<file path="src/rtl/mult_seq_nbit.sv">
// Sequential shift-and-add unsigned multiplier: one accumulate-and-shift per cycle,
// N RUN cycles per operand pair, result registered on the final RUN edge.

module AdderNbit #(
    parameter int N = 6
) (
    input  logic [N-1:0] a,
    input  logic [N-1:0] b,
    input  logic         cin,
    output logic [N-1:0] sum,
    output logic         cout
);

    assign {cout, sum} = {1'b0, a} + {1'b0, b} + {{N{1'b0}}, cin};

endmodule

// state | meaning
// IDLE  | waiting for start; operands captured when start is seen
// RUN   | one add/shift step per edge, N edges in total
// DONE  | product valid, done pulses for this single cycle
module mult_seq_nbit #(
    parameter int N = 6
) (
    input  logic           clk,
    input  logic           rst,
    input  logic           start,
    input  logic [N-1:0]   a,
    input  logic [N-1:0]   b,
    output logic [2*N-1:0] product,
    output logic           busy,
    output logic           done
);

    localparam int CW = $clog2(N + 1);

    typedef enum logic [1:0] {
        IDLE = 2'd0,
        RUN  = 2'd1,
        DONE = 2'd2
    } state_t;

    state_t state_q, state_d;

    logic [N-1:0]   a_q, a_d;
    logic [N-1:0]   p_hi_q, p_hi_d;
    logic [N-1:0]   q_q, q_d;
    logic           c_q, c_d;
    logic [CW-1:0]  cnt_q, cnt_d;
    logic [2*N-1:0] product_q, product_d;

    logic [N-1:0]   addend;
    logic [N-1:0]   sum;
    logic           cout;
    logic [2*N:0]   shifted;
    logic           last_run;
    logic           unused_c;

    assign addend = q_q[0] ? a_q : '0;

    AdderNbit #(.N(N)) u_adder (
        .a    (p_hi_q),
        .b    (addend),
        .cin  (1'b0),
        .sum  (sum),
        .cout (cout)
    );

    // The carry enters at the top of the 2N+1-bit shift, so (2^N-1)^2 stays exact.
    assign shifted  = {cout, sum, q_q} >> 1;
    assign last_run = (cnt_q == CW'(N - 1));

    // C always shifts back to zero; it is kept as state but nothing consumes it.
    assign unused_c = c_q;

    always_ff @(posedge clk) begin
        if (rst) begin
            state_q <= IDLE;
        end else begin
            state_q <= state_d;
        end
    end

    always_comb begin
        state_d = state_q;
        case (state_q)
            IDLE:    if (start) state_d = RUN;
            RUN:     if (last_run) state_d = DONE;
            DONE:    state_d = IDLE;
            default: state_d = IDLE;
        endcase
    end

    always_comb begin
        busy = (state_q == RUN) || (state_q == DONE);
        done = (state_q == DONE);
    end

    always_comb begin
        a_d       = a_q;
        p_hi_d    = p_hi_q;
        q_d       = q_q;
        c_d       = c_q;
        cnt_d     = cnt_q;
        product_d = product_q;
        case (state_q)
            IDLE: begin
                if (start) begin
                    a_d    = a;
                    q_d    = b;
                    p_hi_d = '0;
                    c_d    = 1'b0;
                    cnt_d  = '0;
                end
            end
            RUN: begin
                {c_d, p_hi_d, q_d} = shifted;
                cnt_d              = cnt_q + CW'(1);
                if (last_run) begin
                    product_d = shifted[2*N-1:0];
                end
            end
            default: ;
        endcase
    end

    always_ff @(posedge clk) begin
        if (rst) begin
            a_q       <= '0;
            p_hi_q    <= '0;
            q_q       <= '0;
            c_q       <= 1'b0;
            cnt_q     <= '0;
            product_q <= '0;
        end else begin
            a_q       <= a_d;
            p_hi_q    <= p_hi_d;
            q_q       <= q_d;
            c_q       <= c_d;
            cnt_q     <= cnt_d;
            product_q <= product_d;
        end
    end

    assign product = product_q;

endmodule

</file>
<file path="config.mk">
export PLATFORM = ihp-sg13g2
export DESIGN_NAME = mult_seq_nbit
export DESIGN_NICKNAME = d
export VERILOG_FILES = /design/src/rtl/mult_seq_nbit.sv
export SDC_FILE = /design/constraint.sdc
export NUM_CORES = 1
export LEC_CHECK = 0
export BUFFER_PORTS_ARGS = -buffer_cell sg13g2_buf_2
export CORE_MARGIN = 25
export CORE_UTILIZATION = 30
export DETAILED_ROUTE_END_ITERATION = 8
export SYNTH_ARGS = -nofsm -noshare
export SYNTH_HDL_FRONTEND = slang
export SYNTH_HIERARCHICAL = 1
export SYNTH_SLANG_ARGS = --single-unit
</file>
<file path="constraint.sdc">
create_clock -name clk -period 1.25 [get_ports clk]
set_clock_uncertainty 0.15 [all_clocks]
set_input_delay 0.0625 -clock clk [delete_from_list [all_inputs] [get_ports clk]]
set_output_delay 0.0625 -clock clk [all_outputs]
set_load 0.01 [all_outputs]
</file>
<file path="ihp-sg13g2_excerpts/config.mk">
# From ihp-sg13g2/config.mk (excerpt)
# A value set with ?= is a default, which the design's own settings replace.
export DONT_USE_CELLS += \
sg13g2_lgcp_1 \
sg13g2_sighold \
sg13g2_slgcp_1 \
sg13g2_dfrbp_2
export CORE_MARGIN ?= 17.5
export PLACE_DENSITY ?= 0.65
export MIN_ROUTING_LAYER    ?= Metal2
export MAX_ROUTING_LAYER    ?= Metal5
</file>
<file path="ihp-sg13g2_excerpts/tech.lef">
# From ihp-sg13g2/lef/sg13g2_tech.lef (excerpt)
LAYER Metal1
  TYPE ROUTING ;
  DIRECTION HORIZONTAL ;
  PITCH 0.42 ;
  WIDTH 0.16 ;
END Metal1
LAYER Metal2
  TYPE ROUTING ;
  DIRECTION VERTICAL ;
  PITCH 0.48 ;
  WIDTH 0.20 ;
END Metal2
LAYER Metal3
  TYPE ROUTING ;
  DIRECTION HORIZONTAL ;
  PITCH 0.42 ;
  WIDTH 0.20 ;
END Metal3
LAYER Metal4
  TYPE ROUTING ;
  DIRECTION VERTICAL ;
  PITCH 0.48 ;
  WIDTH 0.20 ;
END Metal4
LAYER Metal5
  TYPE ROUTING ;
  DIRECTION HORIZONTAL ;
  PITCH 0.42 ;
  WIDTH 0.20 ;
END Metal5
# From ihp-sg13g2/lef/sg13g2_stdcell.lef (excerpt)
SITE CoreSite
  CLASS CORE ;
  SIZE 0.48 BY 3.78 ;
END CoreSite
</file>
<file path="ihp-sg13g2_excerpts/setRC.tcl">
# From ihp-sg13g2/setRC.tcl (excerpt)
# kohm/um and pF/um, for estimates until the routed wires are extracted.
set_layer_rc -layer Metal2 -resistance 2.53519E-03 -capacitance 1.69121E-04
set_layer_rc -layer Metal3 -resistance 1.54329E-03 -capacitance 1.82832E-04
set_layer_rc -layer Metal4 -resistance 6.31424E-04 -capacitance 1.66454E-04
set_layer_rc -layer Metal5 -resistance 6.84051E-04 -capacitance 8.57431E-05
set_wire_rc -signal -resistance 2.07259E-03 -capacitance 1.73072E-04
set_wire_rc -clock -resistance 2.48603E-03 -capacitance 1.44812E-04
</file>
<file path="ihp-sg13g2_excerpts/cells.lib">
/* Parts of the Liberty data used for synthesis and timing (excerpt, values as in the source).
   Cells: for some kinds of gate, the type with the most instances after synthesis of run 1. It also
   covers part of the worst setup path after layout of run 1. Delay tables are given for some arcs
   of that path, cut to the rows and columns near its slews and loads. Where several tables fit an
   arc's edges, the slowest sets its delay; tables that set no delay on this path are left out.
   Further tables are examples, with their first few index points only. Everything else is left out.
   */
/* ihp-sg13g2/lib/sg13g2_stdcell_typ_1p20V_25C.lib */
library (sg13g2_stdcell_typ_1p20V_25C) {
  delay_model : table_lookup;
  capacitive_load_unit (1,pf);
  leakage_power_unit : "1pW";
  time_unit : "1ns";
  voltage_unit : "1V";
  input_threshold_pct_fall : 50;
  input_threshold_pct_rise : 50;
  nom_temperature : 25;
  nom_voltage : 1.2;
  output_threshold_pct_fall : 50;
  output_threshold_pct_rise : 50;
  slew_lower_threshold_pct_fall : 20;
  slew_lower_threshold_pct_rise : 20;
  slew_upper_threshold_pct_fall : 80;
  slew_upper_threshold_pct_rise : 80;
  operating_conditions (sg13g2_stdcell_typ_1p20V_25C) {
    process : 1;
    temperature : 25;
    voltage : 1.2;
  }
  lu_table_template (TIMING_DELAY_7x7ds1) {
    variable_1 : input_net_transition;
    variable_2 : total_output_net_capacitance;
  }
  power_lut_template (passive_POWER_7x1ds1) {
    variable_1 : input_transition_time;
  }
  cell (sg13g2_a21oi_2) {
    area : 14.5152;
    pin (Y) {
      direction : "output";
      function : "!((A1*A2)+B1)";
      timing () {
        related_pin : "A2";
        timing_sense : negative_unate;
        timing_type : combinational;
        cell_fall (TIMING_DELAY_7x7ds1) {
          index_1 ("0.0186, 0.0966");
          index_2 ("0.001, 0.0468");
          values ( \
            "0.0407251, 0.137925", \
            "0.0687005, 0.175312" \
          );
        }
      }
    }
    pin (A1) {
      direction : "input";
      capacitance : 0.00581304;
    }
    pin (A2) {
      direction : "input";
      capacitance : 0.00608028;
    }
    pin (B1) {
      direction : "input";
      capacitance : 0.00564011;
    }
  }
  cell (sg13g2_and2_2) {
    area : 10.8864;
    pin (X) {
      direction : "output";
      function : "(A*B)";
      timing () {
        related_pin : "B";
        timing_sense : positive_unate;
        timing_type : combinational;
        cell_rise (TIMING_DELAY_7x7ds1) {
          index_1 ("0.0186, 0.0966, 0.174");
          index_2 ("0.001, 0.0468");
          values ( \
            "0.0863817, 0.164218", \
            "0.119986, 0.198528", \
            "0.144608, 0.224905" \
          );
        }
      }
    }
    pin (A) {
      direction : "input";
      capacitance : 0.00253864;
    }
    pin (B) {
      direction : "input";
      capacitance : 0.00255322;
    }
  }
  cell (sg13g2_dfrbpq_1) {
    area : 48.9888;
    cell_leakage_power : 510.516;
    pin (Q) {
      direction : "output";
      function : "IQ";
    }
    pin (CLK) {
      direction : "input";
      capacitance : 0.00276968;
      internal_power () {
        rise_power (passive_POWER_7x1ds1) {
          index_1 ("0.0186, 0.0966, 0.174");
          values ( \
            "0.0110468, 0.0106605, 0.0106869" \
          );
        }
      }
    }
    pin (D) {
      direction : "input";
      capacitance : 0.00141962;
    }
    pin (RESET_B) {
      direction : "input";
      capacitance : 0.00508666;
    }
    ff (IQ,IQN) {
      clear : "RESET_B'";
      clocked_on : "CLK";
      next_state : "D";
    }
  }
  cell (sg13g2_dfrbpq_2) {
    area : 50.8032;
    pin (Q) {
      direction : "output";
      function : "IQ";
      timing () {
        related_pin : "CLK";
        timing_sense : non_unate;
        timing_type : rising_edge;
        cell_rise (TIMING_DELAY_7x7ds1) {
          index_1 ("0.0186, 0.0966, 0.174");
          index_2 ("0.001, 0.0468");
          values ( \
            "0.167479, 0.239245", \
            "0.205028, 0.276785", \
            "0.230715, 0.302456" \
          );
        }
      }
    }
    pin (CLK) {
      direction : "input";
      capacitance : 0.00277906;
    }
    pin (D) {
      direction : "input";
      capacitance : 0.00142328;
    }
    pin (RESET_B) {
      direction : "input";
      capacitance : 0.00513072;
    }
    ff (IQ,IQN) {
      clear : "RESET_B'";
      clocked_on : "CLK";
      next_state : "D";
    }
  }
  cell (sg13g2_mux2_1) {
    area : 18.144;
    pin (X) {
      direction : "output";
      function : "(!S*A0)+(S*A1)";
      timing () {
        related_pin : "A1";
        timing_sense : positive_unate;
        timing_type : combinational;
        cell_fall (TIMING_DELAY_7x7ds1) {
          index_1 ("0.0186, 0.0966");
          index_2 ("0.001, 0.0234");
          values ( \
            "0.0969935, 0.171768", \
            "0.128675, 0.204437" \
          );
        }
      }
    }
    pin (A0) {
      direction : "input";
      capacitance : 0.00278055;
    }
    pin (A1) {
      direction : "input";
      capacitance : 0.00288461;
    }
    pin (S) {
      direction : "input";
      capacitance : 0.00505031;
    }
  }
  cell (sg13g2_nand4_1) {
    area : 10.8864;
    pin (Y) {
      direction : "output";
      function : "!(A*B*C*D)";
      timing () {
        related_pin : "A";
        timing_sense : negative_unate;
        timing_type : combinational;
        cell_rise (TIMING_DELAY_7x7ds1) {
          index_1 ("0.0186, 0.0966, 0.174");
          index_2 ("0.001, 0.0234");
          values ( \
            "0.0272544, 0.0907524", \
            "0.0525253, 0.133998", \
            "0.0650716, 0.168484" \
          );
        }
      }
    }
    pin (A) {
      direction : "input";
      capacitance : 0.00287103;
    }
    pin (B) {
      direction : "input";
      capacitance : 0.00301034;
    }
    pin (C) {
      direction : "input";
      capacitance : 0.00302907;
    }
    pin (D) {
      direction : "input";
      capacitance : 0.00299934;
    }
  }
  cell (sg13g2_nor2b_1) {
    area : 9.072;
    cell_leakage_power : 130.258;
    pin (Y) {
      direction : "output";
      function : "!(A+!B_N)";
    }
    pin (A) {
      direction : "input";
      capacitance : 0.00292348;
    }
    pin (B_N) {
      direction : "input";
      capacitance : 0.00226593;
    }
  }
  cell (sg13g2_nor2b_2) {
    area : 12.7008;
    pin (Y) {
      direction : "output";
      function : "!(A+!B_N)";
      timing () {
        related_pin : "B_N";
        timing_sense : positive_unate;
        timing_type : combinational;
        cell_fall (TIMING_DELAY_7x7ds1) {
          index_1 ("0.0186, 0.0966");
          index_2 ("0.001, 0.0468, 0.078");
          values ( \
            "0.0700496, 0.129777, 0.165906", \
            "0.10684, 0.167617, 0.203814" \
          );
        }
      }
    }
    pin (A) {
      direction : "input";
      capacitance : 0.00567165;
    }
    pin (B_N) {
      direction : "input";
      capacitance : 0.00268047;
    }
  }
  cell (sg13g2_o21ai_1) {
    area : 9.072;
    cell_leakage_power : 126.64;
    pin (Y) {
      direction : "output";
      function : "!((A1+A2)*B1)";
    }
    pin (A1) {
      direction : "input";
      capacitance : 0.00337155;
    }
    pin (A2) {
      direction : "input";
      capacitance : 0.0033406;
    }
    pin (B1) {
      direction : "input";
      capacitance : 0.00320963;
    }
  }
  cell (sg13g2_xnor2_1) {
    area : 14.5152;
    pin (Y) {
      direction : "output";
      function : "!(A^B)";
      timing () {
        related_pin : "B";
        timing_sense : positive_unate;
        timing_type : combinational;
        when : "A";
        cell_fall (TIMING_DELAY_7x7ds1) {
          index_1 ("0.0186, 0.0966, 0.174");
          index_2 ("0.001, 0.0234");
          values ( \
            "0.0719399, 0.16319", \
            "0.103958, 0.197621", \
            "0.124748, 0.219568" \
          );
        }
      }
    }
    pin (A) {
      direction : "input";
      capacitance : 0.00562179;
    }
    pin (B) {
      direction : "input";
      capacitance : 0.00508831;
    }
  }
}
</file>
## The excerpt's cells in the synthesized netlist of run 1

Cells by type:

| cell type | count | area of all instances (µm²) |
|---|---|---|
| dfrbpq_1 | 35 | 1714.6 |
| nor2b_1 | 24 | 217.7 |
| o21ai_1 | 22 | 199.6 |
| mux2_1 | 13 | 235.9 |
| xnor2_1 | 8 | 116.1 |
| nand4_1 | 3 | 32.7 |
| nor2b_2 | 2 | 25.4 |
| a21oi_2 | 1 | 14.5 |
| types not in the excerpt (26) | 118 | 1157.5 |
| total | 226 | 3714.0 |

## Slew, load and delay along the final worst setup path of run 1

With extracted wires. A load is pins plus wire; the timer also models wire resistance, so a delay can differ from the table's value at that load.

| launch | value |
|---|---|
| path type | register to register |
| launch clock arrival | 0.2208 ns |

Arc by arc:

| cell type | arc | transitions | input wire delay (ns) | input slew (ns) | fanout | load capacitance (pF) | cell delay (ns) |
|---|---|---|---|---|---|---|---|
| dfrbpq_2 | CLK->Q | rise->rise | 0.0000 | 0.0372 | 6 | 0.0193 | 0.2051 |
| and2_2 | B->X | rise->rise | 0.0001 | 0.0516 | 3 | 0.0141 | 0.1230 |
| a21oi_2 | A2->Y | rise->fall | 0.0001 | 0.0458 | 1 | 0.0033 | 0.0556 |
| or3_2 | C->X | fall->fall | 0.0000 | 0.0483 | 5 | 0.0249 | 0.2058 |
| nand4_1 | A->Y | fall->rise | 0.0003 | 0.0743 | 3 | 0.0113 | 0.0803 |
| nand3_1 | A->Y | rise->fall | 0.0001 | 0.0744 | 1 | 0.0071 | 0.1017 |
| xnor2_1 | B->Y | fall->fall | 0.0001 | 0.0885 | 2 | 0.0069 | 0.1252 |
| nor2b_2 | B_N->Y | fall->fall | 0.0000 | 0.0628 | 1 | 0.0041 | 0.0950 |
| mux2_1 | A1->X | fall->fall | 0.0000 | 0.0363 | 1 | 0.0022 | 0.1080 |

| end of the path | value |
|---|---|
| arrival time | 1.3212 ns |
| data required time | 1.2118 ns |
| path slack | -0.1093 ns |

==> results.json, run 1 <==
{
  "irDropWorstVdd_mv": 5.06,
  "max_freq_ghz": 0.736,
  "final_net_count": 362,
  "layout-drive-gt1-share": 0.171,
  "ctsLongestPathBuffers": 2,
  "p_leak_nw": 470,
  "worstPathMaxFanout": 6,
  "syn_area_per_cell_sq_um": 16.4,
  "root_buffer": "sg13g2_buf_4",
  "nWellTaps": 0,
  "first_pass_iters": 4,
  "timing.reg2reg.setup_slack_ns": -0.11,
  "insertedDiodeCount": 0,
  "yosys.cell_count.top_type": "sg13g2_dfrbpq_1",
  "maxcap_violations": 0,
  "outcome": "finished with violations",
  "ys.warnings.count": 4,
  "worstPathArrival_ns": 1.32,
  "drt-initial-drc-count": 71,
  "dieWidth_microns": 161,
  "timing.hold.worst.start": "a_q[2]$_SDFFE_PP0P_",
  "start_util": 0.307,
  "rsz0062_at_grt": "true",
  "areaGrowthSynthToFinish_pct": 30.5,
  "globalRoutemetal3Util": 0.0671,
  "placedCellCount": 318,
  "criticalPathCategory": "register to register",
  "buffers_on_ports": 28,
  "floorplan.rows": 29,
  "gp_routability_congestion": 0.489,
  "syn-cell-area_sq_um": 3710,
  "via_count_of_the_first_global_routing_pass": 1930,
  "hold-path-cell-count": 2,
  "clock_sinks": 35,
  "globalRoutemetal4Util": 0,
  "global_route_wire_length_before_repair_microns": 11500,
  "synth.lib_cells_used.distinct": 34,
  "clk_pin_slew_worst_paths_ns": 0.04,
  "power_per_cell_area_nw_per_um2": 476,
  "min_delay_path_class": "register to register",
  "detailed_place_hpwl_microns": 5350,
  "worstRegToRegCells": 8,
  "yosys_register_bits": 35,
  "setup.worst_path.end_class": "register",
  "synth.area.top_cells": "sg13g2_dfrbpq_1, sg13g2_mux2_1, sg13g2_nor2b_1",
  "clk_latency_ns": 0.23,
  "worst_slew_margin_rel": 0.903,
  "grt.total_usage": 0.0391,
  "clock_tree_from_tritoncts": "built",
  "cts_made_buffers": 9,
  "layout.core_utilization": 0.400,
  "area_of_the_core_sq_um": 12100,
  "dominant_synthesized_flop_cell": "sg13g2_dfrbpq_1",
  "stdcell_area_sq_um": 4850,
  "postRouteAntennaNets": 0,
  "ctsHtreeMaxLevel": 3,
  "design.portCount": 29,
  "r2r-end": "product[10]$_SDFFE_PP0P_",
  "critPathLaunchType": "register",
  "grt.busiest_layer": "Metal2",
  "setup_viol_count_final": 9,
  "synthDominantCellAreaShare": 0.462,
  "drt-wirelength-per-cell_microns": 20.2,
  "post_layout_nonfiller_instances": 350,
  "finalHoldViolations": 0,
  "die-area_sq_um": 26000,
  "maxSlewViolCount": 0,
  "timing.final.crit_period_ns": 1.36,
  "layout_setup_ws_ns": -0.109,
  "drc_errors": 0,
  "use_metal2": 0.0921,
  "violations_in_the_final_reports": "negative setup slack",
  "ys_seq_area_frac": 0.462,
  "wirelength_microns": 7060,
  "grt_max_degree": 9,
  "cp_data_required_time_ns": 1.21,
  "postPlaceCellArea_sq_um": 4400,
  "die_height_microns": 161,
  "vias_post_dr": 1836,
  "initial_antenna_violation_count": 0,
  "syn_inst": 226,
  "timing.rr.start": "q_q[0]$_SDFFE_PP0P_",
  "gr-total-overflow": 0,
  "route.detailed.vias_per_inst": 5.25,
  "ys_top_cells_by_count": "sg13g2_dfrbpq_1, sg13g2_nor2b_1, sg13g2_o21ai_1",
  "tightest_slew_ns": 0.242,
  "period_share": 1.09,
  "fanout_violations": 0,
  "worstHoldEndpoint": "a_q[2]$_SDFFE_PP0P_",
  "synth_top_cell_by_area": "sg13g2_dfrbpq_1"
}
stage by stage:
step	setup TNS (ns)	worst slack (ns)	hold WS [ns]	total power, mW
detailed placement	-0.654	-0.110	0.0956	1.74
global route	-1.87	-0.224	0.189	2.41
global placement	-0.393	-0.0677	0.0904	1.74
floorplan	-0.0582	-0.0311	0.0218	1.68
finish	-0.642	-0.109	0.164	2.31
CTS	-0.592	-0.0971	0.169	2.33
worst max-delay path by stage:
stage | from | to | slack, ns | depth (start not counted)
after detailed placement | q_q[0]$_SDFFE_PP0P_ | product[8]$_SDFFE_PP0P_ | -0.11 | 8
after global routing | q_q[0]$_SDFFE_PP0P_ | product[10]$_SDFFE_PP0P_ | -0.22 | 8
after floorplan | q_q[0]$_SDFFE_PP0P_ | product[10]$_SDFFE_PP0P_ | -0.03 | 8
final | q_q[0]$_SDFFE_PP0P_ | product[10]$_SDFFE_PP0P_ | -0.11 | 8
after CTS | q_q[0]$_SDFFE_PP0P_ | product[10]$_SDFFE_PP0P_ | -0.1 | 8
after global placement | q_q[0]$_SDFFE_PP0P_ | product[9]$_SDFFE_PP0P_ | -0.07 | 8
layout make-up:
type / count / area (sq um)
clock buffers: 9 / 131
clock inverters: 5 / 27.2
fillers: 792 / 7260
inverters: 9 / 54.4
multi-input cells: 169 / 1830
flip-flops and latches: 35 / 1720
tie cells: 39 / 283
repair buffers: 84 / 807
cells by family (layout without fill, tap and decap cells):
kind of cell | count (synthesis) | after routing | share of synthesized area
buffers and inverters | 20 | 107 | 0.0518
other | 2 | 39 | 0.00391
XOR/XNOR | 13 | 13 | 0.0508
flip-flops | 35 | 35 | 0.462
multiplexers | 13 | 13 | 0.0635
AND/OR/NAND/NOR | 93 | 93 | 0.232
AO/OA/AOI/OAI | 50 | 50 | 0.136
cells in the final DEF (no fill, tap or decap), drive strengths merged, types with 5 or more instances in the layout:
master       count
a21oi           17
buf             79
and3             6
dlygate4sd3     14
nand2           18
dfrbpq          35
o21ai           22
a221oi           7
nand2b           6
and2             6
nand3            9
tiehi           35
nor2b           26
xnor2            8
nor2             9
xor2             5
inv             14
mux2            13
worst max-delay path: stages, from the launching register on:
cell             delay [ns]
sg13g2_dfrbpq_2        0.21
sg13g2_and2_2          0.12
sg13g2_a21oi_2         0.06
sg13g2_or3_2           0.21
sg13g2_nand4_1         0.08
sg13g2_nand3_1         0.10
sg13g2_xnor2_1         0.13
sg13g2_nor2b_2         0.09
sg13g2_mux2_1          0.11
per-layer routing:
layer | wire (microns) | up-vias
Metal5 | 0 | -
Metal4 | 116 | 0
Metal3 | 3250 | 21
Metal2 | 3690 | 805
Metal1 | - | 1010
flip-flops by register name, summed over array words and instances, names as in the netlist:
signal,count
p_hi_q,6
cnt_q,3
a_q,6
product,12
state_q,2
q_q,6
where the power goes:
group          switching (mW)  total (mW)  internal, mW
sequential             0.0143        1.57          1.55
combinational          0.0952       0.187        0.0922
clock                   0.279       0.555         0.276
repair_timing:
action | in CTS | in global routing
resized for setup | 3 | 7
setup endpoints to repair | 10 | 12
hold buffers | 14 | 0
hold endpoints to repair | 20 | 0
pin swaps | 8 | 6
setup buffers | 2 | 2
Note: power is estimated with default switching activity, not from simulation.
==> run 2: changes to the inputs <==
Settings changed: PLACE_DENSITY from default to 0.57.
==> results.json, run 2 (synthesis gave the netlist of run 1 again) <==
{
  "postRouteAntennaNets": 0,
  "hold-path-cell-count": 2,
  "grt.total_usage": 0.0387,
  "layout_common_cells": "sg13g2_buf_1, sg13g2_buf_2, sg13g2_tiehi",
  "ctsLongestPathBuffers": 2,
  "rsz0062_at_grt": "true",
  "worstHoldEndpoint": "a_q[4]$_SDFFE_PP0P_",
  "worstPathArrival_ns": 1.32,
  "cts_made_buffers": 9,
  "cp_data_required_time_ns": 1.21,
  "layout_commonest_cell": "sg13g2_buf_1",
  "grt_max_degree": 9,
  "wirelength_microns": 7170,
  "gr-total-overflow": 0,
  "p_int_mw": 1.92,
  "design.portCount": 29,
  "clk_pin_slew_worst_paths_ns": 0.04,
  "floorplan.rows": 29,
  "clkPwrFrac": 0.238,
  "metal2Wirelength_microns": 3780,
  "vias_post_dr": 1834,
  "p_sw_mw": 0.390,
  "die_height_microns": 161,
  "timing.final.crit_period_ns": 1.36,
  "ctsHtreeMaxLevel": 3,
  "die-area_sq_um": 26000,
  "detailed_place_hpwl_microns": 5440,
  "wl_metal4_microns": 114,
  "clk_latency_ns": 0.23,
  "max_freq_ghz": 0.733,
  "worstPathMaxFanout": 6,
  "violations_in_the_final_reports": "negative setup slack",
  "timing.reg2reg.setup_slack_ns": -0.11,
  "layout-drive-gt1-share": 0.208,
  "maxSlewViolCount": 0,
  "start_util": 0.307,
  "worst_slew_margin_rel": 0.903,
  "route.detailed.vias_per_inst": 5.17,
  "drt-wirelength-per-cell_microns": 20.2,
  "global_route_wire_length_before_repair_microns": 11300,
  "power_per_cell_area_nw_per_um2": 470,
  "largest_register_ffs": 12,
  "timing.hold.worst.start": "a_q[4]$_SDFFE_PP0P_",
  "drt-initial-drc-count": 50,
  "final_net_count": 367,
  "worstRegToRegCells": 8,
  "criticalPathCategory": "register to register",
  "setup_viol_count_final": 8,
  "setup.worst_path.end_class": "register",
  "drc_errors": 0,
  "r2r-end": "product[10]$_SDFFE_PP0P_",
  "insertedDiodeCount": 0,
  "sw_frac_of_total": 0.168,
  "initial_antenna_violation_count": 0,
  "via_count_of_the_first_global_routing_pass": 1900,
  "root_buffer": "sg13g2_buf_4",
  "critPathLaunchType": "register",
  "total_power_mw": 2.31,
  "finalHoldViolations": 0,
  "worst_hold_slack_ns": 0.168,
  "period_share": 1.09,
  "min_delay_path_class": "register to register",
  "dieWidth_microns": 161,
  "buffers_on_ports": 28,
  "comb_power_share": 0.085,
  "num-fill-cells": 763,
  "maxcap_violations": 0,
  "detailroute.wirelength.metal3_microns": 3280,
  "timing.rr.start": "q_q[0]$_SDFFE_PP0P_",
  "seqPwrFrac": 0.677,
  "placedCellCount": 320,
  "post_layout_nonfiller_instances": 355,
  "gp_routability_congestion": 0.481,
  "clock_sinks": 35,
  "clock_tree_from_tritoncts": "built",
  "tightest_slew_ns": 0.243,
  "outcome": "finished with violations",
  "nWellTaps": 0,
  "area_of_the_core_sq_um": 12100,
  "fanout_violations": 0,
  "first_pass_iters": 4,
  "layout_setup_ws_ns": -0.114,
  "irDropWorstVdd_mv": 3.56,
  "areaGrowthSynthToFinish_pct": 32.5,
  "p_leak_nw": 470
}
==> run 2: cell count changes in the layout (fill, tap and decap cells not counted), moves of 2 or more <==
cell	delta
sg13g2_a21oi_1	-4
sg13g2_a21oi_2	+4
sg13g2_and2_1	-2
sg13g2_and2_2	+2
sg13g2_buf_1	+2
sg13g2_buf_2	+5
sg13g2_buf_4	-2
sg13g2_nor2b_1	-3
sg13g2_nor2b_2	+3
==> run 2: how the worst max path moves through the flow <==
stage                   startpoint  cells past startpoint                       end
2_1_floorplan  q_q[0]$_SDFFE_PP0P_                      8  product[10]$_SDFFE_PP0P_
3_3_place_gp   q_q[0]$_SDFFE_PP0P_                      8  product[10]$_SDFFE_PP0P_
3_5_place_dp   q_q[0]$_SDFFE_PP0P_                      8  product[10]$_SDFFE_PP0P_
4_1_cts        q_q[0]$_SDFFE_PP0P_                      8  product[10]$_SDFFE_PP0P_
5_1_grt        q_q[0]$_SDFFE_PP0P_                      9    p_hi_q[4]$_SDFFE_PP0P_
6_report       q_q[0]$_SDFFE_PP0P_                      8  product[10]$_SDFFE_PP0P_
==> run 2: through the flow <==
| stage | utilization | setup slack [ns] | setup TNS (ns) | instance area, sq um |
|---|---|---|---|---|
| 5_1_grt | 0.407 | -0.192 | -1.54 | 4920 |
| 3_5_place_dp | 0.364 | -0.0949 | -0.628 | 4400 |
| 2_1_floorplan | - | -0.0311 | -0.0582 | 3990 |
| 6_report | 0.407 | -0.114 | -0.580 | 4920 |
| 4_1_cts | 0.400 | -0.0829 | -0.474 | 4840 |
| 3_3_place_gp | 0.364 | -0.0756 | -0.376 | 4400 |
==> run 2: critical path: stages, from the launching register on <==
cell and delay [ns]:
sg13g2_dfrbpq_2 0.21, sg13g2_and2_2 0.13, sg13g2_nor2_2 0.03, sg13g2_or3_2 0.21
sg13g2_nand4_1 0.08, sg13g2_nand3_1 0.11, sg13g2_xnor2_1 0.11, sg13g2_nor2b_2 0.13
sg13g2_mux2_1 0.09
==> run 2: metal layers <==
metal   global-route usage  part of all wire
Metal2              0.0909              0.53
Metal5                   0                 0
Metal3              0.0664              0.46
Metal4                   0             0.016
==> run 2: final cells by class <==
class	count	area, sq um	share of cell area
Multi-Input combinational cell	169	1870	0.380
Clock inverter	5	27.2	0.00553
Sequential cell	35	1720	0.349
Inverter	9	54.4	0.0111
Timing Repair Buffer	89	838	0.170
Tie cell	39	283	0.0575
Clock buffer	9	131	0.0265
==> run 2: timing repair <==
item / CTS / global route
gates resized for setup: 9 / 13
hold endpoints to repair: 19 / 0
setup buffers: 3 / 5
hold buffers: 14 / 0
pin swaps: 4 / 6
endpoints found under the setup margin: 11 / 14
==> run 2: power by group through the flow <==
stage | combinational [mW] | sequential (mW) | clock (mW)
floorplan | 0.102 | 1.58 | 0
global placement | 0.155 | 1.58 | 0
CTS | 0.188 | 1.57 | 0.573
global route | 0.219 | 1.57 | 0.633
finish | 0.197 | 1.57 | 0.552
detailed placement | 0.156 | 1.58 | 0
